`config.mk`:
```
export PLATFORM = asap7
export DESIGN_NAME = slip_unescaper
export DESIGN_NICKNAME = d
export VERILOG_FILES = /design/src/rtl/slip_pkg.sv /design/src/rtl/stream_pipe_reg.sv /design/src/rtl/slip_unescaper.sv
export SDC_FILE = /design/constraint.sdc
export NUM_CORES = 1
export LEC_CHECK = 0
export BUFFER_PORTS_ARGS = -buffer_cell BUFx3_ASAP7_75t_R
export CAP_MARGIN = 20
export CORE_MARGIN = 2
export CORE_UTILIZATION = 52
export CORNER = TC
export CTS_BUF_LIST = BUFx4_ASAP7_75t_R BUFx8_ASAP7_75t_R
export DETAILED_ROUTE_END_ITERATION = 12
export PLACE_DENSITY = 0.83
export SKIP_CTS_REPAIR_TIMING = 1
export SYNTH_ARGS = -nofsm -noshare
export SYNTH_HDL_FRONTEND = slang
export SYNTH_HIERARCHICAL = 1
export SYNTH_MINIMUM_KEEP_SIZE = 0
export SYNTH_SLANG_ARGS = --single-unit
export TNS_END_PERCENT = 50
```
`constraint.sdc`:
```
# times in ps, capacitances in fF
create_clock -name clk -period 400 [get_ports clk]
set_input_delay 20 -clock clk [delete_from_list [all_inputs] [get_ports clk]]
set_output_delay 20 -clock clk [all_outputs]
set_load 0.5 [all_outputs]
```
`src/rtl/slip_pkg.sv`:
```
// Shared SLIP symbol constants and receive-side decoder state encoding.
package slip_pkg;

  localparam int unsigned SLIP_SYMBOL_WIDTH = 8;

  localparam logic [7:0] SLIP_MARK     = 8'hC0;
  localparam logic [7:0] SLIP_ESC      = 8'hDB;
  localparam logic [7:0] SLIP_ESC_MARK = 8'hDC;
  localparam logic [7:0] SLIP_ESC_ESC  = 8'hDD;

  typedef enum logic {
    ST_NORMAL  = 1'b0,
    ST_ESCAPED = 1'b1
  } slip_state_e;

endpackage

```
`src/rtl/stream_pipe_reg.sv`:
```
// Generic one-entry valid/ready register stage; accepts a new word in the same
// cycle the held word is taken, so it sustains one transfer per clock.
module stream_pipe_reg #(
  parameter int unsigned WIDTH = 9
) (
  input  logic             clk,
  input  logic             rst,
  input  logic [WIDTH-1:0] in_data,
  input  logic             in_valid,
  output logic             in_ready,
  output logic [WIDTH-1:0] out_data,
  output logic             out_valid,
  input  logic             out_ready
);

  logic             valid_q, valid_d;
  logic [WIDTH-1:0] data_q, data_d;

  assign in_ready  = !valid_q || out_ready;
  assign out_data  = data_q;
  assign out_valid = valid_q;

  always_comb begin
    valid_d = valid_q;
    data_d  = data_q;
    if (in_valid && in_ready) begin
      valid_d = 1'b1;
      data_d  = in_data;
    end else if (out_ready) begin
      valid_d = 1'b0;
    end
  end

  always_ff @(posedge clk) begin
    if (rst) begin
      valid_q <= 1'b0;
      data_q  <= '0;
    end else begin
      valid_q <= valid_d;
      data_q  <= data_d;
    end
  end

endmodule

```
`src/rtl/slip_unescaper.sv`:
```
// SLIP receive-side unescaper: decodes ESC pairs, flags markers, pulses o_err.
// Optional saturating error counter under `SLIP_UNESCAPER_ERR_COUNT_EN.
module slip_unescaper
  import slip_pkg::*;
#(
  parameter int unsigned             SYMBOL_WIDTH    = SLIP_SYMBOL_WIDTH,
  parameter logic [SYMBOL_WIDTH-1:0] SYMBOL_MARK     = SLIP_MARK,
  parameter logic [SYMBOL_WIDTH-1:0] SYMBOL_ESC      = SLIP_ESC,
  parameter logic [SYMBOL_WIDTH-1:0] SYMBOL_ESC_MARK = SLIP_ESC_MARK,
  parameter logic [SYMBOL_WIDTH-1:0] SYMBOL_ESC_ESC  = SLIP_ESC_ESC
) (
  input  logic                    clk,
  input  logic                    rst,
  input  logic [SYMBOL_WIDTH-1:0] i_data,
  input  logic                    i_valid,
  output logic                    o_ready,
  output logic [SYMBOL_WIDTH-1:0] o_data,
  output logic                    o_mark,
  output logic                    o_valid,
  input  logic                    i_ready,
  output logic                    o_err
`ifdef SLIP_UNESCAPER_ERR_COUNT_EN
  ,
  output logic [15:0]             o_err_count
`endif
);

  slip_state_e             state_q, state_d;
  logic                    err_q, err_d;
  logic                    accept;
  logic                    in_ready;
  logic                    emit;
  logic                    emit_mark;
  logic [SYMBOL_WIDTH-1:0] emit_data;
  logic [SYMBOL_WIDTH:0]   pipe_data;

  assign o_ready = in_ready;
  assign accept  = i_valid && in_ready;
  assign o_err   = err_q;

  always_comb begin
    state_d   = state_q;
    err_d     = 1'b0;
    emit      = 1'b0;
    emit_mark = 1'b0;
    emit_data = i_data;
    if (accept) begin
      unique case (state_q)
        ST_NORMAL: begin
          if (i_data == SYMBOL_ESC) begin
            state_d = ST_ESCAPED;
          end else begin
            emit      = 1'b1;
            emit_mark = (i_data == SYMBOL_MARK);
          end
        end
        ST_ESCAPED: begin
          state_d = ST_NORMAL;
          if (i_data == SYMBOL_ESC_MARK) begin
            emit      = 1'b1;
            emit_data = SYMBOL_MARK;
          end else if (i_data == SYMBOL_ESC_ESC) begin
            emit      = 1'b1;
            emit_data = SYMBOL_ESC;
          end else if (i_data == SYMBOL_MARK) begin
            // Pass the marker through so the receiver can resynchronise on it.
            err_d     = 1'b1;
            emit      = 1'b1;
            emit_mark = 1'b1;
          end else if (i_data == SYMBOL_ESC) begin
            err_d   = 1'b1;
            state_d = ST_ESCAPED;
          end else begin
            err_d = 1'b1;
          end
        end
        default: state_d = ST_NORMAL;
      endcase
    end
  end

`ifdef SLIP_UNESCAPER_ERR_COUNT_EN
  logic [15:0] err_count_q, err_count_d;

  assign o_err_count = err_count_q;

  always_comb begin
    err_count_d = err_count_q;
    if (err_q && (err_count_q != '1)) begin
      err_count_d = err_count_q + 16'd1;
    end
  end
`endif

  always_ff @(posedge clk) begin
    if (rst) begin
      state_q <= ST_NORMAL;
      err_q   <= 1'b0;
`ifdef SLIP_UNESCAPER_ERR_COUNT_EN
      err_count_q <= '0;
`endif
    end else begin
      state_q <= state_d;
      err_q   <= err_d;
`ifdef SLIP_UNESCAPER_ERR_COUNT_EN
      err_count_q <= err_count_d;
`endif
    end
  end

  stream_pipe_reg #(
    .WIDTH(SYMBOL_WIDTH + 1)
  ) u_pipe (
    .clk      (clk),
    .rst      (rst),
    .in_data  ({emit_mark, emit_data}),
    .in_valid (emit),
    .in_ready (in_ready),
    .out_data (pipe_data),
    .out_valid(o_valid),
    .out_ready(i_ready)
  );

  assign {o_mark, o_data} = pipe_data;

endmodule

```
==> run_results.csv, run 1 <==
group,metric,value,unit
power,p_switching,23.3,uW
cts,cts_buffers,3,
cts,clk_pin_slew,16,ps
timing,tns,0,ps
yosys,ys_types,21,
placed_design,place.gp.congestion,0.501,
run_status,outcome,"finished clean",
worst_setup_path,cpMostUsedCell,"AND2x2",
routing,vias_per_cell,5.73,
run,maxCapViolCount,0,
placed_design,numPortBuffers,23,
yosys,post-synth-top-area-cell,"DFFHQNx1",
yosys,synth_top_cell_area_share,0.386,
finish,layout_common_cells,"BUFx3 (23), INVx1 (18), DFFHQNx1 (12)",
worst_setup_path,crit_chain,"OR2x4, NAND2x2, OR5x1, OR4x1, AND2x2, OA211x2, AO21x1, AND2x2",
timing,drv_slew,0,
finish,final_common_cell,"BUFx3",
floorplanning,dieArea,66.8,sq um
yosys,yosys-top-cells-area,"DFFHQNx1 (39%), OA211x2 (12%), NAND2x1 (11%)",
placed_design,dp_slack,85.9,ps
grt,grt_max_degree,18,
finish,num_antenna_cells,0,
timing,min_period,318,ps
cts,clk_latency,48,ps
yosys,ys_warn_count,33,
timing,worst_pin_slew,136,ps
power,leakagePower,10.4,nW
routing,drt_wl_total,184,um
power,clockPowerShare,0.270,
floorplanning,fp.dieW,8.18,um
yosys,synth_seq_cells,12,
routing,drtPass1Iterations,2,
yosys,syn_area_per_cell,0.118,sq um
finish,multi_input_area,4.56,sq um
worst_setup_path,crit_type,"flop to flop",
timing,rsz0062_at_grt,"false",
grt,grt_pass1_vias,663,
finish,nFillCells,87,
yosys,ys_seq_area_frac,0.386,
power,pwr-share-comb,0.259,
floorplanning,initial_core_util,0.585,
cts,cts_tree,"done",
cts,cts_max_path_buffers,2,
worst_setup_path,setup.worst_path.start_class,"flop",
floorplanning,coreArea,15.5,sq um
grt,grt_pass1_wl,296,um
power,swShare,0.258,
finish,drive_gt1_frac,0.452,
cts,htree_levels,1,
finish,syn_to_final_growth,34.6,%
cts,cts-root-buf,"BUFx4",
finish,finalNetCount,118,
worst_setup_path,crit_arrival,364,ps
routing,drcViolationCount,0,
floorplanning,rows,14,
floorplanning,io-pin-count,24,
placed_design,place_inst,126,
routing,wire_per_inst,1.39,um
worst_setup_path,cp-end-kind,"flop",
timing,finalClockSkew,1.16,ps
worst_setup_path,critical-path-max-stage-delay,64,ps
finish,fin_cells,132,
worst_setup_path,critical_path_required,446,ps
routing,detail_route.iter0.violations,13,
worst_setup_path,cp_max_fo,5,
timing,fmax,3140,MHz
placed_design,dp_hpwl,154,um
timing,min_period_over_period,0.795,
cts,clkSinkCount,12,
power,p_int,67.1,uW
yosys,netlist_instances,77,
timing,relSlewSlack,0.576,
grt,grt.overflow.total,0,
power,p_seq_frac,0.471,
grt,grt_usage,0.0341,
routing,ant_nets,0,
finish,seq_area,3.50,sq um
yosys,syn-num-nets,89,
timing,hold_violations,0,
floorplanning,die-height,8.18,um
yosys,synth_area,9.07,sq um
power,power.density,7410,nW/um^2
worst_setup_path,crit_slowest_cell,"DFFHQNx1",
worst_hold_path,hp-class,"input port to flop",
timing,layout_setup_ws,81.9,ps
routing,vias,756,
power,peakVddDrop,1.84,mV
timing,setup_viol,0,
-- cell families (layout without fill, tap and decap cells) --
group                  after synthesis  in the layout  synth area share
AO/OA/AOI/OAI                       15             15             0.186
buffers and inverters               20             47             0.111
flip-flops                          12             12             0.386
AND/OR/NAND/NOR                     30             30             0.317
-- worst paths after layout --
path,start,endpoint,slack [ps],cells after the start
setup / recovery,u_pipe/out_valid,u_pipe/out_data[3],82,8
hold / removal,i_data[7],u_pipe/out_data[7],5,2
setup reg to reg,u_pipe/out_valid,u_pipe/out_data[3],82,8
hold reg to reg,state_q,state_q,74,2
-- flip-flops by register name, indices dropped and copies added, names as in the netlist --
register and cells:
o_err 1, state_q 1, u_pipe/out_data 9, u_pipe/out_valid 1
-- through the flow --
stage               total power [mW]  area (sq um)  hold slack, ps   util
finish                        0.0905          12.2            4.69  0.787
floorplan                     0.0579          9.07            14.7      -
detailed placement            0.0670          11.7            33.7  0.753
CTS                           0.0906          12.0           -18.6  0.773
global route                  0.0939          12.2            2.56  0.787
global placement              0.0667          11.7            32.3  0.753
-- area by class of cell --
class,count,share of cell area
sequential,12,0.287
inverter,18,0.0645
tap,28,0.0669
clock buffer,3,0.0251
timing repair buffer,26,0.183
multi-input combinational,45,0.374
-- routing by layer --
metal	track usage	up-vias	wire [um]
M5	0.0259	0	15
M6	0	0	0
M4	0.0213	17	22
M1	-	310	-
M7	0	-	0
M2	0.0653	370	69
M3	0.0576	59	76
-- worst max-delay path: cells and delay by family (launching register included) --
family / cells / cell delay [ps]
flip-flops: 1 / 64
AO/OA/AOI/OAI: 2 / 57
AND/OR/NAND/NOR: 6 / 194
-- cell usage after synthesis (all sizes together) --
| master | instances |
|---|---|
| AOI21 | 1 |
| AO21 | 3 |
| OR2 | 2 |
| OAI21 | 1 |
| NAND2 | 12 |
| OR4 | 1 |
| AOI22 | 1 |
| OR3 | 2 |
| INV | 18 |
| DFFHQN | 12 |
| AND5 | 1 |
| OR5 | 3 |
| NOR2 | 1 |
| OA211 | 9 |
| AND3 | 2 |
| AND2 | 5 |
| AND4 | 1 |
| BUF | 2 |
-- power groups by stage --
stage	Combinational [mW]	Clock, mW	Sequential [mW]
2_1_floorplan	0.0144	0	0.0435
3_3_place_gp	0.0231	0	0.0436
3_5_place_dp	0.0232	0	0.0438
4_1_cts	0.0233	0.0247	0.0427
5_1_grt	0.0248	0.0264	0.0428
6_report	0.0234	0.0244	0.0426
(Power assumes the default switching activity.)
==> run 2, diff against run 1 <==
--- a/config.mk
+++ b/config.mk
@@ -5,10 +5,11 @@
 export SDC_FILE = /design/constraint.sdc
 export NUM_CORES = 1
 export LEC_CHECK = 0
+export ABC_AREA = 1
 export BUFFER_PORTS_ARGS = -buffer_cell BUFx3_ASAP7_75t_R
 export CAP_MARGIN = 20
 export CORE_MARGIN = 2
-export CORE_UTILIZATION = 52
+export CORE_UTILIZATION = 55
 export CORNER = TC
 export CTS_BUF_LIST = BUFx4_ASAP7_75t_R BUFx8_ASAP7_75t_R
 export DETAILED_ROUTE_END_ITERATION = 12
==> constraint.sdc (replaced) <==
# times in ps, capacitances in fF
create_clock -name clk -period 325 [get_ports clk]
set_input_delay 16.25 -clock clk [delete_from_list [all_inputs] [get_ports clk]]
set_output_delay 16.25 -clock clk [all_outputs]
set_load 0.5 [all_outputs]
==> run 2 against run 1 <==
  * Register-to-register slack got worse by 47 ps
  * Cell area rose by 35%
  * Critical path depth did not move
  * Core utilization fell by 2.9 points
  * Die area rose by 17%
  * Hold slack got worse by 4.3 ps
  * Routed wire length rose by 26%
  * Sequential share of layout area fell by 7.5 points
  * Via count rose by 15%
  * Non-clock buffer count rose by 3
  * Worst setup slack got worse by 47 ps
  * Power rose by 55%
  * Critical path type unchanged
  * Highest routed layer unchanged
==> run_results.csv, run 2 <==
group,metric,value,unit
run_status,outcome,"finished clean",
worst_setup_path,cp_max_fo,19,
timing,min_period_over_period,0.891,
cts,clkSinkCount,12,
power,power.density,8480,nW/um^2
yosys,post-synth-top-area-cell,"DFFHQNx1",
finish,layout_common_cells,"BUFx3 (23), INVx1 (17), NOR2x2 (15)",
grt,grt_pass1_vias,892,
cts,cts-root-buf,"BUFx4",
finish,nFillCells,118,
timing,fmax,3450,MHz
cts,clk_latency,48,ps
grt,gr-usage-m2,0.0772,
grt,grt_use_m3,0.0763,
yosys,ys_types,20,
power,leakagePower,13.3,nW
routing,detail_route.iter0.violations,22,
yosys,synth_area,12.8,sq um
cts,clk_pin_slew,17,ps
finish,largest_register_ffs,9,
worst_setup_path,crit_type,"flop to flop",
routing,ant_nets,0,
worst_setup_path,cp-end-kind,"flop",
grt,grt.overflow.total,0,
worst_hold_path,worstHoldStart,"i_ready",
timing,hold_ws,0.425,ps
routing,wire_per_inst,1.34,um
grt,grt_max_degree,20,
routing,vias,866,
finish,final_common_cell,"BUFx3",
grt,use_m4,0.0225,
routing,drt_wl_total,231,um
yosys,syn-num-nets,119,
grt,grt_pass1_wl,392,um
floorplanning,die-height,8.83,um
finish,finalNetCount,151,
cts,cts_buffers,3,
yosys,synth_top_cells_by_count,"INVx1 (17), NOR2x2 (15), OAI21x1 (13)",
yosys,netlist_instances,107,
routing,vias_per_cell,5.03,
floorplanning,coreArea,21.8,sq um
finish,multi_input_area,8.02,sq um
finish,seq_area,3.50,sq um
cts,cts_tree,"done",
floorplanning,io-pin-count,24,
timing,worst_pin_slew,154,ps
run,maxCapViolCount,0,
worst_setup_path,cp-startpoint,"u_pipe/out_valid",
timing,min_period,290,ps
timing,hold_violations,0,
worst_setup_path,crit_arrival,327,ps
finish,fin_util,0.757,
timing,setup_viol,0,
worst_hold_path,hp-class,"input port to flop",
yosys,yosys-top-cells-area,"DFFHQNx1 (27%), NOR2x2 (17%), OAI21x1 (12%)",
floorplanning,fp.dieW,8.83,um
worst_setup_path,timing.rr.start,"u_pipe/out_valid",
routing,drtPass1Iterations,2,
yosys,synth_top_cell_area_share,0.273,
grt,grt_usage,0.0396,
power,power,140,uW
routing,drcViolationCount,0,
grt,grt_busiest_layer,"M2",
timing,drv_slew,0,
timing,finalClockSkew,1.26,ps
timing,rsz0062_at_grt,"false",
placed_design,numPortBuffers,23,
yosys,ys_seq_area_frac,0.273,
placed_design,place.gp.congestion,0.516,
yosys,synth.most_common_cell,"INVx1",
power,peakVddDrop,2.92,mV
yosys,synth_seq_cells,12,
yosys,syn_area_per_cell,0.120,sq um
floorplanning,dieArea,77.9,sq um
cts,htree_levels,1,
timing,relSlewSlack,0.519,
worst_setup_path,setup.worst_path.start_class,"flop",
placed_design,dp_hpwl,201,um
yosys,yosys_most_used_dff,"DFFHQNx1",
worst_setup_path,critical_path_required,362,ps
finish,num_antenna_cells,0,
cts,cts_max_path_buffers,2,
floorplanning,initial_core_util,0.588,
yosys,async_flop_share,0,
floorplanning,rows,17,
finish,syn_to_final_growth,28.9,%
finish,drive_gt1_frac,0.500,
timing,tns,0,ps
yosys,ys_warn_count,33,
run 2: cell count changes in the layout (fill, tap and decap cells not counted), moves of 2 or more:
cell,delta
AND2x2,+5
AND3x1,-2
AO21x1,-2
AOI21x1,+3
BUFx2,+3
INVx2,+3
NAND2x2,+2
NOR2x1,+8
NOR2x2,+15
OA211x2,-9
OAI21x1,+12
OR3x1,-2
OR5x1,-3
run 2: power by group:
group / total, mW / internal (mW) / switching [mW]
Sequential: 0.0523 / 0.0498 / 0.00254
Combinational: 0.0459 / 0.0217 / 0.0242
Clock: 0.0419 / 0.0268 / 0.0151
run 2: logic make-up after synthesis:
| logic type | Yosys count | share of synthesized area |
|---|---|---|
| compound gates | 18 | 0.162 |
| simple gates | 53 | 0.464 |
| flops | 12 | 0.273 |
| buf+inv | 24 | 0.101 |
run 2: layout make-up:
| type | instances | area share |
|---|---|---|
| multi-input cells | 71 | 0.485 |
| inverters | 22 | 0.0653 |
| clock buffers | 4 | 0.0291 |
| repair buffers | 29 | 0.148 |
| well taps | 34 | 0.0600 |
| flip-flops and latches | 12 | 0.212 |
run 2: final timing paths:
kind	endpoint	depth (start not counted)	slack, ps
min	u_pipe/out_valid	3	0.4
max reg2reg	u_pipe/out_data[5]	8	35
max	u_pipe/out_data[5]	8	35
min reg2reg	u_pipe/out_data[8]	2	71
run 2: metrics by stage:
stage	setup WS [ps]	instances	instance area, sq um
after floorplan	52.4	107	12.8
after CTS	35.9	166	16.1
final	35.4	172	16.5
after global placement	40.4	162	15.6
after detailed placement	33.2	162	15.6
after global routing	23.5	172	16.5
run 2: worst max-delay path: stages (launching register included):
cell,delay (ps)
DFFHQNx1,62
OR2x2,34
NAND2x2,13
INVx1,20
AOI21x1,20
NOR2x2,13
OAI21x1,54
AND2x2,46
NOR2x2,11
run 2: routing by layer:
layer / wire length [um] / up-vias
M1: - / 380
M2: 88 / 436
M3: 109 / 38
M4: 21 / 12
M5: 12 / 0
M6: 0 / 0
M7: 0 / -
==> run 3, diff against run 2 <==
--- a/config.mk
+++ b/config.mk
@@ -8,12 +8,14 @@
 export ABC_AREA = 1
 export BUFFER_PORTS_ARGS = -buffer_cell BUFx3_ASAP7_75t_R
 export CAP_MARGIN = 20
+export CORE_ASPECT_RATIO = 2
 export CORE_MARGIN = 2
-export CORE_UTILIZATION = 55
+export CORE_UTILIZATION = 35
 export CORNER = TC
 export CTS_BUF_LIST = BUFx4_ASAP7_75t_R BUFx8_ASAP7_75t_R
 export DETAILED_ROUTE_END_ITERATION = 12
-export PLACE_DENSITY = 0.83
+export GPL_TIMING_DRIVEN = 0
+export PLACE_DENSITY = 0.58
 export SKIP_CTS_REPAIR_TIMING = 1
 export SYNTH_ARGS = -nofsm -noshare
 export SYNTH_HDL_FRONTEND = slang
==> constraint.sdc (replaced) <==
# times in ps, capacitances in fF
create_clock -name clk -period 320 [get_ports clk]
set_input_delay 16 -clock clk [delete_from_list [all_inputs] [get_ports clk]]
set_output_delay 16 -clock clk [all_outputs]
set_load 0.5 [all_outputs]
==> run 3 against run 2 <==
  * The run now ends with hold timing unresolved
  * Largest power group unchanged
  * Clock skew is 0.85 ps higher
  * Sequential share of layout area is 0.96 points lower
  * Cell area is 4.8% higher
  * Core utilization is 27 points lower
  * Register-to-register slack worse by 2 ps
  * Sequential power is 1% higher
  * Largest cell class unchanged
==> run_results.csv, run 3 (same netlist as run 2, synthesis figures left out) <==
group,metric,value,unit
run,maxCapViolCount,0,
routing,drtPass1Iterations,4,
floorplanning,dieArea,104,sq um
power,peakVddDrop,1.74,mV
timing,drv_slew,0,
worst_setup_path,cp-end-kind,"flop",
finish,drive_gt1_frac,0.500,
routing,wire_per_inst,1.11,um
routing,ant_nets,0,
timing,min_period,286,ps
timing,fmax,3490,MHz
finish,largest_register_ffs,9,
worst_setup_path,crit_slowest_cell,"DFFHQNx1",
worst_setup_path,r2r_cells,10,
cts,clkSinkCount,12,
cts,cts_buffers,3,
worst_setup_path,setup.worst_path.start_class,"flop",
worst_setup_path,crit_type,"flop to flop",
power,power.density,7560,nW/um^2
finish,num_antenna_cells,0,
routing,drcViolationCount,0,
routing,vias,821,
grt,use_m4,0.00751,
worst_hold_path,hp-class,"input port to flop",
timing,finalClockSkew,2.11,ps
grt,grt_usage,0.0282,
placed_design,dp_slack,27.6,ps
cts,cts_tree,"done",
run_status,outcome,"complete, but fails checks",
power,leakagePower,13.3,nW
placed_design,place_inst,192,
cts,clk_latency,48,ps
worst_hold_path,holdPathStages,3,
timing,hold_violations,1,
placed_design,numPortBuffers,23,
placed_design,dp_hpwl,211,um
floorplanning,fp.dieW,8.28,um
worst_setup_path,cp_num_buf_inv,2,
worst_setup_path,crit_family,"simple AND/OR/NAND/NOR gates",
cts,htree_levels,1,
timing,tns,0,ps
routing,drt_wl_total,221,um
cts,clk_pin_slew,16,ps
timing,setup_viol,0,
grt,grt.overflow.total,0,
timing,layout_setup_ws,33.8,ps
worst_setup_path,crit_chain,"OR2x2, BUFx2, NAND2x2, NOR2x1, AOI21x1, NOR2x2, OAI21x1, BUFx6f, OAI21x1, NOR2x2",
floorplanning,io-pin-count,24,
finish,syn_to_final_growth,35.0,%
timing,min_period_over_period,0.894,
worst_setup_path,critical_path_required,356,ps
placed_design,place.gp.congestion,0.501,
finish,final_common_cell,"BUFx3",
worst_setup_path,crit_arrival,322,ps
finish,finalNetCount,152,
routing,detail_route.iter0.violations,5,
run_status,violations,"hold timing",
grt,grt_pass1_vias,886,
floorplanning,initial_core_util,0.364,
worst_setup_path,critical-path-max-stage-delay,60,ps
finish,fin_cells,200,
grt,grt_busiest_layer,"M3",
worst_setup_path,cp_num_cells,10,
power,power,131,uW
cts,cts-root-buf,"BUFx4",
grt,grt_max_degree,11,
grt,grt_pass1_wl,378,um
floorplanning,coreArea,35.3,sq um
floorplanning,rows,31,
timing,worst_pin_slew,70.0,ps
floorplanning,die-height,12.6,um
timing,rsz0062_at_grt,"false",
finish,layout_common_cells,"BUFx3 (23), INVx1 (17), NOR2x2 (15)",
routing,vias_per_cell,4.11,
cts,cts_max_path_buffers,2,
grt,gr-usage-m2,0.0449,
grt,grt_use_m3,0.0633,
timing,relSlewSlack,0.781,
timing,hold_ws,-0.392,ps
worst_setup_path,cp_max_fo,10,
==> run 3: layout make-up <==
cell class	count	area (sq um)
Clock buffer	3	0.306
Fill cell	221	17.9
Multi-Input combinational cell	71	8.02
Sequential cell	12	3.50
Tap cell	62	1.81
Buffer	2	0.219
Timing Repair Buffer	28	2.38
Inverter	22	1.08
==> run 3: layer usage <==
| layer | routed length, um | share of wire | vias to the layer above |
|---|---|---|---|
| M3 | 125 | 0.57 | 32 |
| M1 | - | - | 381 |
| M4 | 14 | 0.063 | 12 |
| M5 | 13 | 0.059 | 0 |
| M2 | 68 | 0.31 | 396 |
| M7 | 0 | 0 | - |
| M6 | 0 | 0 | 0 |
==> run 3: path summary, 6_finish.rpt <==
path         slack, ps                  to               start
max                 34  u_pipe/out_data[5]    u_pipe/out_valid
min               -0.4  u_pipe/out_data[0]           i_data[0]
max reg2reg         34  u_pipe/out_data[5]    u_pipe/out_valid
min reg2reg         70  u_pipe/out_data[6]  u_pipe/out_data[6]
==> run 3: worst reg2reg max path, stage delays in order (launching register included) <==
cell and delay [ps]:
DFFHQNx1 60, OR2x2 28, BUFx2 25, NAND2x2 16, NOR2x1 20, AOI21x1 23
NOR2x2 15, OAI21x1 22, BUFx6f 35, OAI21x1 19, NOR2x2 11
==> run 3: report_power, final <==
group | internal, mW | leakage (nW) | switching, mW
Sequential | 0.0506 | 2.71 | 0.00232
Combinational | 0.0229 | 10.2 | 0.0246
Clock | 0.0169 | 0.358 | 0.0135
==> run 3: metrics by stage <==
step	hold slack (ps)	instance area [sq um]	utilization
2_1_floorplan	10.7	12.8	-
3_3_place_gp	34.4	16.6	0.472
3_5_place_dp	35.1	16.6	0.472
4_1_cts	-18.0	16.9	0.481
5_1_grt	0.601	17.3	0.491
6_report	-0.392	17.3	0.491
